**src/rtl/pwm_multi.sv**
```systemverilog
// Centre-aligned multi-channel PWM: one shared triangle carrier, NCH complementary
// Hi/Lo pairs with dead time, fault latch and shadow registers loaded at carrier extremes.
module pwm_multi #(
    parameter int unsigned   W        = 16,
    parameter int unsigned   NCH      = 3,
    parameter int unsigned   UPD_BOTH = 1,
    parameter logic [W-1:0]  SPAN_RST = 16'hFF00
) (
    input  logic               CLK,
    input  logic               RST,
    input  logic               En,
    input  logic [W-1:0]       Span_in,
    input  logic [NCH*W-1:0]   Cmp_in,
    input  logic [W-1:0]       Dead_in,
    input  logic               Fault_in,
    input  logic               FltClr,
    output logic               Down,
    output logic               Sync,
    output logic               Flt,
    output logic [NCH-1:0]     Hi,
    output logic [NCH-1:0]     Lo
);

    localparam logic [W-1:0]   ZERO_W  = {W{1'b0}};
    localparam logic [W-1:0]   ONE_W   = {{(W-1){1'b0}}, 1'b1};
    localparam logic [W-1:0]   TWO_W   = {{(W-2){1'b0}}, 2'b10};
    localparam logic [NCH-1:0] ZERO_CH = {NCH{1'b0}};
    localparam logic           UPD_TOP = (UPD_BOTH != 32'd0);

    // A span below 2 would make the triangle degenerate, so it is raised to 2.
    function automatic logic [W-1:0] clamp_span(input logic [W-1:0] s);
        clamp_span = (s < TWO_W) ? TWO_W : s;
    endfunction

    logic [W-1:0]     car_q, car_d;
    logic             down_q, down_d;
    logic [W-1:0]     span_q, span_d;
    logic [NCH*W-1:0] cmp_q, cmp_d;
    logic [W-1:0]     dead_q, dead_d;
    logic             sync_q, sync_d;
    logic             flt_q, flt_d;
    logic             hold_q, hold_d;
    logic [NCH-1:0]   hi_q, hi_d;
    logic [NCH-1:0]   lo_q, lo_d;

    logic             at_top_s;
    logic             at_bot_s;
    logic             load_s;
    logic             out_en_s;
    logic [NCH-1:0]   raw_hi_s;
    logic [NCH-1:0]   raw_lo_s;

    assign at_top_s = En && !down_q && (car_q == span_q);
    assign at_bot_s = En && down_q && (car_q == ZERO_W);
    assign load_s   = !En || at_bot_s || (UPD_TOP && at_top_s);

    // Per-channel compare in W+1 bits so Car+Dead and Cmp+Dead cannot wrap.
    for (genvar k = 0; k < NCH; k++) begin : g_ch
        logic [W:0] car_e_s;
        logic [W:0] cmp_e_s;
        logic [W:0] dead_e_s;
        assign car_e_s     = {1'b0, car_q};
        assign cmp_e_s     = {1'b0, cmp_q[k*W +: W]};
        assign dead_e_s    = {1'b0, dead_q};
        assign raw_hi_s[k] = (car_e_s + dead_e_s) < cmp_e_s;
        assign raw_lo_s[k] = car_e_s >= (cmp_e_s + dead_e_s);
    end

    // State register: carrier, shadows, fault latch, resume hold and gate outputs.
    always_ff @(posedge CLK or posedge RST) begin
        if (RST) begin
            car_q  <= ZERO_W;
            down_q <= 1'b0;
            span_q <= SPAN_RST;
            cmp_q  <= {(NCH*W){1'b0}};
            dead_q <= ZERO_W;
            sync_q <= 1'b0;
            flt_q  <= 1'b0;
            hold_q <= 1'b0;
            hi_q   <= ZERO_CH;
            lo_q   <= ZERO_CH;
        end else begin
            car_q  <= car_d;
            down_q <= down_d;
            span_q <= span_d;
            cmp_q  <= cmp_d;
            dead_q <= dead_d;
            sync_q <= sync_d;
            flt_q  <= flt_d;
            hold_q <= hold_d;
            hi_q   <= hi_d;
            lo_q   <= lo_d;
        end
    end

    // Carrier next state; the turnaround uses the span in force during this cycle.
    always_comb begin
        car_d  = car_q;
        down_d = down_q;
        if (!En) begin
            car_d  = ZERO_W;
            down_d = 1'b0;
        end else if (at_top_s) begin
            car_d  = span_q - ONE_W;
            down_d = 1'b1;
        end else if (at_bot_s) begin
            car_d  = ONE_W;
            down_d = 1'b0;
        end else if (down_q) begin
            car_d  = car_q - ONE_W;
            down_d = 1'b1;
        end else begin
            car_d  = car_q + ONE_W;
            down_d = 1'b0;
        end
    end

    // Shadow registers follow the inputs only at the permitted load points.
    always_comb begin
        span_d = span_q;
        cmp_d  = cmp_q;
        dead_d = dead_q;
        if (load_s) begin
            span_d = clamp_span(Span_in);
            cmp_d  = Cmp_in;
            dead_d = Dead_in;
        end else begin
            span_d = span_q;
            cmp_d  = cmp_q;
            dead_d = dead_q;
        end
    end

    // Fault latch (set dominates clear) and post-clear hold until a Sync has been shown.
    always_comb begin
        flt_d  = flt_q;
        hold_d = hold_q;
        if (Fault_in) begin
            flt_d = 1'b1;
        end else if (FltClr) begin
            flt_d = 1'b0;
        end else begin
            flt_d = flt_q;
        end
        if (flt_q && FltClr && !Fault_in) begin
            hold_d = 1'b1;
        end else if (sync_q) begin
            hold_d = 1'b0;
        end else begin
            hold_d = hold_q;
        end
    end

    // Output stage: gates are released only when running, fault-free and not holding.
    always_comb begin
        sync_d   = at_bot_s;
        out_en_s = En && !Fault_in && !flt_q && !(hold_q && !sync_q);
        hi_d     = ZERO_CH;
        lo_d     = ZERO_CH;
        if (out_en_s) begin
            hi_d = raw_hi_s;
            lo_d = raw_lo_s & ~raw_hi_s;
        end else begin
            hi_d = ZERO_CH;
            lo_d = ZERO_CH;
        end
    end

    assign Down = down_q;
    assign Sync = sync_q;
    assign Flt  = flt_q;
    assign Hi   = hi_q;
    assign Lo   = lo_q;

endmodule
```
**config.mk**
```make
export PLATFORM = asap7
export DESIGN_NAME = pwm_multi
export DESIGN_NICKNAME = d
export VERILOG_FILES = /design/src/rtl/pwm_multi.sv
export SDC_FILE = /design/constraint.sdc
export NUM_CORES = 1
export LEC_CHECK = 0
export BUFFER_PORTS_ARGS = -buffer_cell BUFx2_ASAP7_75t_R
export CAP_MARGIN = 0
export CORE_MARGIN = 1
export CORE_UTILIZATION = 62
export CORNER = TC
export DETAILED_ROUTE_END_ITERATION = 16
export HOLD_SLACK_MARGIN = 10.0
export PLACE_DENSITY = 0.82
export SLEW_MARGIN = 10
export SYNTH_ARGS = -nofsm -noshare
export SYNTH_HDL_FRONTEND = slang
export SYNTH_SLANG_ARGS = --single-unit
```
**constraint.sdc**
```tcl
# times in ps, capacitances in fF
create_clock -name CLK -period 740 [get_ports CLK]
set_input_delay 0 -clock CLK [delete_from_list [all_inputs] [get_ports CLK]]
set_output_delay 0 -clock CLK [all_outputs]
set_load 1 [all_outputs]
```
== After elaboration in Yosys (flattened, before gate mapping) ==
Cells that the tools add are included.

* Register bits after elaboration: 106
* Input bits: 85
* Output and inout port bits: 9
* Logic and storage cells: 63

* $add $sub $neg: 7
* Magnitude comparators: 7
* Equality and inequality tests: 1
* Mux-type cells: 15
* Bitwise logic cells: 2
* Reduce and logical (&&, ||, !) cells: 21

{| class="wikitable"
|+ Operator list
! kind !! count
|-
| 16-bit 2-to-1 mux || 5
|-
| 16-bit by 16-bit adder with 17-bit output || 4
|-
| 16-bit by 17-bit >= comparator with 1-bit output || 3
|-
| 17-bit by 16-bit less-than comparator with 1-bit output || 3
|-
| 16-bit by 1-bit subtractor with 16-bit output (second input constant) || 2
|-
| 16-bit by 1-bit adder with 16-bit output (second input constant) || 1
|-
| 16-bit equality test || 1
|-
| 16-bit zero test || 1
|-
| 16-bit by 2-bit less-than comparator with 1-bit output (second input constant) || 1
|-
| 1-bit logical AND || 10
|-
| 1-bit 2-to-1 mux || 8
|-
| 1-bit zero test || 6
|-
| 3-bit 2-to-1 mux || 2
|-
| 2-bit nonzero test || 2
|-
| 3-bit bitwise AND || 1
|-
| 3-bit NOT || 1
|-
| 1-bit logical OR || 2
|}

== Longest topological paths before layout ==
Gate-level depths: netlist of the first run.

* Depth after elaboration: 5
* Gate-level depth with buffers: 16

== Worst setup path before layout of the first run ==
No wires, ideal clock.

* Kind: flip-flop to flip-flop
* From: register dead_q[0]
* To: register lo_q[2], in the netlist Lo[2]
* Setup time: 19.1 ps
* Arrival: 536.5 ps
* Data required time: 720.9 ps
* Setup slack: 184.5 ps
* Cell stages (with the launch flop): 17
* Path buffers: 1
* Clock period less this slack: 555.5 ps
* Path through: DFFASRHQNx1 BUFx2 OR2x2 FAx1 INVx1 FAx1 AO22x1 OR2x2 AO21x1 OA211x2 AO21x1 MAJx2 MAJx2 NAND3x1 AND4x1 AND5x1 OA31x2

* Word-level cells in the longest chain between the ends: 5
* Elaborated cells on any way between the ends: 7

{| class="wikitable"
|+ Ends and longest elaborated chain
! item !! line !! text
|-
| from (decl) || 39 || <nowiki>logic [W-1:0] dead_q, dead_d;</nowiki>
|-
| from (signal assigned) || 76 || <nowiki>dead_q <= ZERO_W;</nowiki>
|-
| from (signal assigned) || 87 || <nowiki>dead_q <= dead_d;</nowiki>
|-
| 16-bit by 16-bit adder with 17-bit output || 65 || <nowiki>assign raw_hi_s[k] = (car_e_s + dead_e_s) < cmp_e_s;</nowiki>
|-
| 17-bit by 16-bit less-than comparator with 1-bit output || 65 ||
|-
| 3-bit NOT || 162 || <nowiki>lo_d = raw_lo_s & ~raw_hi_s;</nowiki>
|-
| 3-bit bitwise AND (*) || 162 ||
|-
| 3-bit 2-to-1 mux (*) || 160 || <nowiki>if (out_en_s) begin</nowiki>
|-
| net lo_d[2] || 44 || <nowiki>logic [NCH-1:0] lo_q, lo_d;</nowiki>
|-
| to (signal assigned) || 92 || <nowiki>lo_q <= lo_d;</nowiki>
|-
| to (decl) || 44 ||
|}

The timed path passes the listed nets; every way through them passes the cells marked *.
A chain may end at the register's enable or synchronous reset.

== Worst setup path after layout of the first run ==
Ends and elaborated chain as after synthesis.

==> results.cfg, run 1 <==
[floorplan]
initial_core_util_pct = 63.13
ioPinCount = 94
core_sq_um = 256.3
rows = 59
die_area_sq_um = 329.6
die_h_um = 18.16
die_w_um = 18.16

[drt]
wl_m2_um = 1218
wl_m3_um = 2058
wire_per_inst_um = 2.062
viasPerCell = 7.276
wirelength_um = 3788
drc = 0
via_count = 13370
drt_pre_antenna_iters = 4
first_iter_violations = 384
route.m4.wl_um = 392
top_layer_used = M5
antenna_left = 0

[worst_hold_path]
hold_end = cmp_q[43]
min-delay-start = Cmp_in[43]
hp-class = primary input to flip-flop
hold_depth = 6

[critical_path]
rr_endpoint = Lo[2]
crit_type = flip-flop to flip-flop
worstPathCellList = OR2x2, FAx1, INVx1, FAx1, AO22x1, OR2x2, AO21x1, OA211x2, AO21x1, MAJx2, MAJx2, NAND3x1, AND4x1, AND5x1, OA31x2
start_kind = flip-flop
crit_arrival_ps = 674
worstPathMaxFanout = 10
critPathSlowestCell = DFFASRHQNx1
critPathRequiredTime_ps = 792
slowest_delay_ps = 105
r2r_start = dead_q[0]
r2r_slack_ps = 118
reg2reg_depth = 15
end_kind = flip-flop

[yosys]
synth.distinct_cells = 43
ys_seq_area_share_pct = 24.83
synthTopCellsByArea = DFFASRHQNx1 25%, XNOR2x2 12%, XOR2x2 7.2%, MAJx2 7.1%, AO21x1 6.4%
async_flop_share_pct = 100.0
synth_seq_cells = 106
yosysMostFrequentCell = XNOR2x2
yosysWarnings = 1
syn-instance-count = 1216
synth_commonest_cells = 121 x XNOR2x2, 119 x AO21x1, 106 x DFFASRHQNx1
synth_top_area_cell = DFFASRHQNx1
ys.flop_type = DFFASRHQNx1
syn_area_sq_um = 161.8
netlist.area_leader.share_pct = 24.83
synthesis.area_per_instance_sq_um = 0.1331

[final_layout]
diodes = 0
nets = 1808
fillerInstances = 1149
final_cell_area_sq_um = 199.8
syn_to_final_growth_pct = 23.46
fin_cells = 1837
drive_gt1_share_pct = 58.23
final_util_pct = 77.94

[sta]
finalSetupTns_ps = 0
slew_headroom_pct = 22.30
hold_viol = 0
rsz0062_at_grt = false
fin_crit_ps = 621.9
finalMaxSlewViolations = 0
worst_pin_slew_ps = 248.6
fin_crit_sh_pct = 84.04
clock_skew_ps = 8.863
setup_violations = 0
clock.fmax_mhz = 1608

[global_route]
grtUsageTotal_pct = 13.12
grt-ovfl-total = 0
grt_pass1_wl_um = 5644
grt_pass1_vias = 11790
grt_max_degree = 101

[placement]
dp.cells = 1444
dp_hpwl_um = 2448
port_buffers = 93
dpl-instance-area_sq_um = 170.3
place_congestion = 0.5909

[clock_network]
cts_sinks = 106
path_clk_slew_ps = 34
clk-insertion-delay-late_ps = 73
clockBufferDepth = 2
h-tree-depth = 3
postCtsSetupBuffers = 0
cts_tree = done
cts_buffers = 9
root_buffer = BUFx4

[status]
status = finished clean

[power]
leakagePower_nw = 155.2
ir_drop_v = 0.001335
p_per_area_nw_per_um2 = 2912

[flow_run]
drv_cap = 0
[worst max-delay path: cells and delay by family, from the launching register on]
| kind | cells | cell delay, ps |
|---|---|---|
| fa+ha+maj | 4 | 159 |
| buf+inv | 1 | 26 |
| flops | 1 | 105 |
| simple gates | 5 | 160 |
| compound gates | 5 | 154 |
[report_power, final]
part / internal, mW / switching, mW
sequential: 0.137 / 0.0360
combinational: 0.187 / 0.131
clock: 0.0275 / 0.0632
[per-layer routing]
metal | up-vias | GRT usage [%]
M5 | 0 | 2.556
M1 | 5061 | -
M6 | 0 | 0
M7 | - | 0
M3 | 936 | 29.95
M4 | 117 | 2.124
M2 | 7252 | 28.62
[registers in the layout, summed over array words and instances (netlist names)]
name,flops
Down,1
Flt,1
Hi,3
Lo,3
Sync,1
car_q,16
cmp_q,48
dead_q,16
hold_q,1
span_q,16
[layout make-up]
cell class | instances | area (sq um) | area share (%)
multi-input cells | 947 | 111.1 | 55.60
clock buffers | 9 | 0.9185 | 0.4597
clock inverters | 6 | 1.035 | 0.5181
well taps | 118 | 3.441 | 1.722
repair buffers | 482 | 35.71 | 17.87
flip-flops and latches | 106 | 40.18 | 20.11
tie cells | 106 | 4.636 | 2.320
inverters | 63 | 2.785 | 1.394
[how the worst max path moves through the flow]
stage | startpoint | end | slack (ps) | depth (start not counted)
after floorplan | dead_q[0] | Lo[2] | 184 | 16
after global placement | dead_q[0] | Lo[2] | 140 | 15
after detailed placement | dead_q[0] | Lo[2] | 130 | 15
after CTS | dead_q[0] | Lo[2] | 122 | 15
after global routing | dead_q[0] | Lo[2] | 99 | 15
final | dead_q[0] | Lo[2] | 118 | 15
[through the flow]
step                hold WS (ps)  power [mW]  worst slack, ps
global placement           15.19      0.4461            140.0
finish                     11.85      0.5818            118.1
CTS                       -7.920      0.5683            122.0
detailed placement         15.94      0.4494            129.8
floorplan                 -3.235      0.4262            184.5
global route               8.178      0.5994            99.25
[logic make-up (layout without fill, tap and decap cells)]
kind of cell,after synthesis,in the layout,synth area share (%)
xor+xnor,198,198,19.66
simple gates,337,337,18.94
compound gates,317,317,21.99
flops,106,106,24.83
fa+ha+maj,95,95,8.063
buf+inv,162,560,6.495
other cells,1,106,0.02703
[placed cells by master, fill, tap and decap left out, drive strengths merged, types with 11 or more instances in the layout]
cell type  netlist  final
AO22            21     21
XOR2            73     73
OA22            11     11
AOI21           11     11
NOR2            84     84
AO21           119    119
TIEHI            1    106
DFFASRHQN      106    106
INV             63     67
AND2            42     42
OR4             19     19
OR3             19     19
BUF             99    491
AND4            17     17
XNOR2          125    125
NAND2           47     47
OAI21           15     15
OA21            62     62
OR2             60     60
AND3            33     33
MAJ             87     87
OA211           34     34
[what timing repair did]
action,in CTS,in global routing
resized for setup,0,0
hold buffers,294,84
endpoints found under the setup margin,0,0
hold endpoints to repair,150,61
Note: power is estimated with default switching activity, not from simulation.
==> inputs of run 2 (changes only) <==
Clock period 740 ps to 615 ps, I/O delays scaled along.
==> run 2 against run 1 <==
Compared with the run above: fmax increased by 6.4%; highest routed layer unchanged; combinational power is 23% higher; count of clock-buffer cells in the layout rose by 3; global-route usage increased by 0.46 points; sequential power rose by 16%; largest power group unchanged; clock skew down 2.9 ps; die area stayed put; utilization down 0.31 points.
==> results.cfg, run 2 (synthesis results as in run 1) <==
[sta]
timing.hold.ws_ps = 11.74
rsz0062_at_grt = false
finalMaxSlewViolations = 0
finalSetupTns_ps = 0
clock_skew_ps = 5.978
fin_crit_ps = 584.3
setup_violations = 0
worst_pin_slew_ps = 209.7
hold_viol = 0
slew_headroom_pct = 34.48
clock.fmax_mhz = 1712
fin_crit_sh_pct = 95.00

[drt]
wirelength_um = 3860
first_iter_violations = 261
drc = 0
antenna_left = 0
via_count = 13430
wl_m3_um = 2129
viasPerCell = 7.340
route.m4.wl_um = 386
wire_per_inst_um = 2.109
wl_m2_um = 1240
drt_pre_antenna_iters = 4

[final_layout]
drive_gt1_share_pct = 58.06
syn_to_final_growth_pct = 22.96
final_common_cell = BUFx2
fillerInstances = 1164
final_cell_area_sq_um = 199.0
nets = 1801
top_register = cmp_q
final_cell_mix = 444 x BUFx2, 121 x XNOR2x2, 119 x AO21x1, 106 x DFFASRHQNx1, 106 x TIEHIx1
multi_input_area_sq_um = 111.1
diodes = 0
regArea_sq_um = 40.18
largest_reg_flops = 48

[critical_path]
crit_arrival_ps = 638
slowest_delay_ps = 81
crit_family = adder cells
end_kind = flip-flop
worstPathCellList = OR2x2, FAx1, INVx1, FAx1, AO22x1, OR2x2, AO21x1, OA211x2, AO21x1, MAJx2, MAJx2, NAND3x1, AND4x1, AND5x1, OA31x2
cp_num_buf_inv = 1
crit_type = flip-flop to flip-flop
critPathRequiredTime_ps = 668
worstPathMaxFanout = 4
start_kind = flip-flop
critPathSlowestCell = DFFASRHQNx1

[clock_network]
clk-insertion-delay-late_ps = 70
cts_buffers = 9
h-tree-depth = 3
postCtsSetupBuffers = 0
cts_sinks = 106
path_clk_slew_ps = 34
clockBufferDepth = 2
cts_tree = done
root_buffer = BUFx4

[floorplan]
ioPinCount = 94
die_area_sq_um = 329.6
die_h_um = 18.16
die_w_um = 18.16
core_sq_um = 256.3
rows = 59
initial_core_util_pct = 63.13

[placement]
dp_hpwl_um = 2507
place_congestion = 0.5870
port_buffers = 93
dpl-instance-area_sq_um = 171.8

[worst_hold_path]
hp-class = primary input to flip-flop

[global_route]
grt_pass1_wl_um = 5847
grt-ovfl-total = 0
grt_pass1_vias = 12150
grtUsageTotal_pct = 13.58
grt_max_degree = 62

[power]
p_per_area_nw_per_um2 = 3548
ir_drop_v = 0.001598
leakagePower_nw = 155.9

[flow_run]
drv_cap = 0

[status]
status = finished clean
==> run 2: cell types whose count changed in the layout (fill, tap and decap cells not counted), sizes merged <==
cell     delta
BUF         -4
CKINVDC     -2
INV         -1
==> run 2: worst paths after layout <==
kind / startpoint / end / slack, ps / depth (start not counted)
min in group asynchronous: RST / span_q[15] / 23 / 7
hold reg to reg: span_q[1] / span_q[1] / 74 / 1
max in group asynchronous: RST / cmp_q[11] / 465 / 8
setup / recovery: cmp_q[32] / Lo[2] / 31 / 15
setup reg to reg: cmp_q[32] / Lo[2] / 31 / 15
hold / removal: Dead_in[11] / dead_q[11] / 12 / 6
==> run 2: final cells by class <==
type	instances	area share (%)
Timing Repair Buffer	475	17.69
Tie cell	106	2.330
Tap cell	118	1.729
Multi-Input combinational cell	947	55.83
Clock inverter	3	0.1392
Sequential cell	106	20.19
Clock buffer	12	0.6887
Inverter	63	1.399
==> run 2: metal layers <==
metal	part of all wire [%]	GRT usage, %
M3	55	31.32
M7	0	0
M5	2.7	2.333
M2	32	29.18
M6	0	0
M4	10	2.592
==> run 2: worst reg2reg max path, stage delays in order (launching register included) <==
cell	delay [ps]
DFFASRHQNx1	81
OR2x2	35
FAx1	22
INVx1	24
FAx1	75
AO22x1	44
OR2x2	23
AO21x1	22
OA211x2	35
AO21x1	24
MAJx2	30
MAJx2	29
NAND3x1	19
AND4x1	32
AND5x1	42
OA31x2	29
==> run 2: metrics by stage <==
stage                     power [mW]  utilization (%)  worst slack, ps  cells
after global placement        0.5395            67.03            59.78   1465
final                         0.7060            77.63            30.74   1830
after global routing          0.7258            77.63            13.51   1830
after detailed placement      0.5430            67.03            47.54   1465
after floorplan               0.5128                -            59.47   1321
after CTS                     0.6911            76.12            41.45   1777
==> run 2: timing repair <==
item	CTS	global route
endpoints found under the hold margin	143	51
resized for setup	0	0
hold buffers	297	53
==> run 2: report_power, final <==
part           switching [mW]  total, mW  internal [mW]
sequential             0.0349      0.200          0.165
clock                  0.0725      0.116         0.0431
combinational           0.166      0.391          0.225
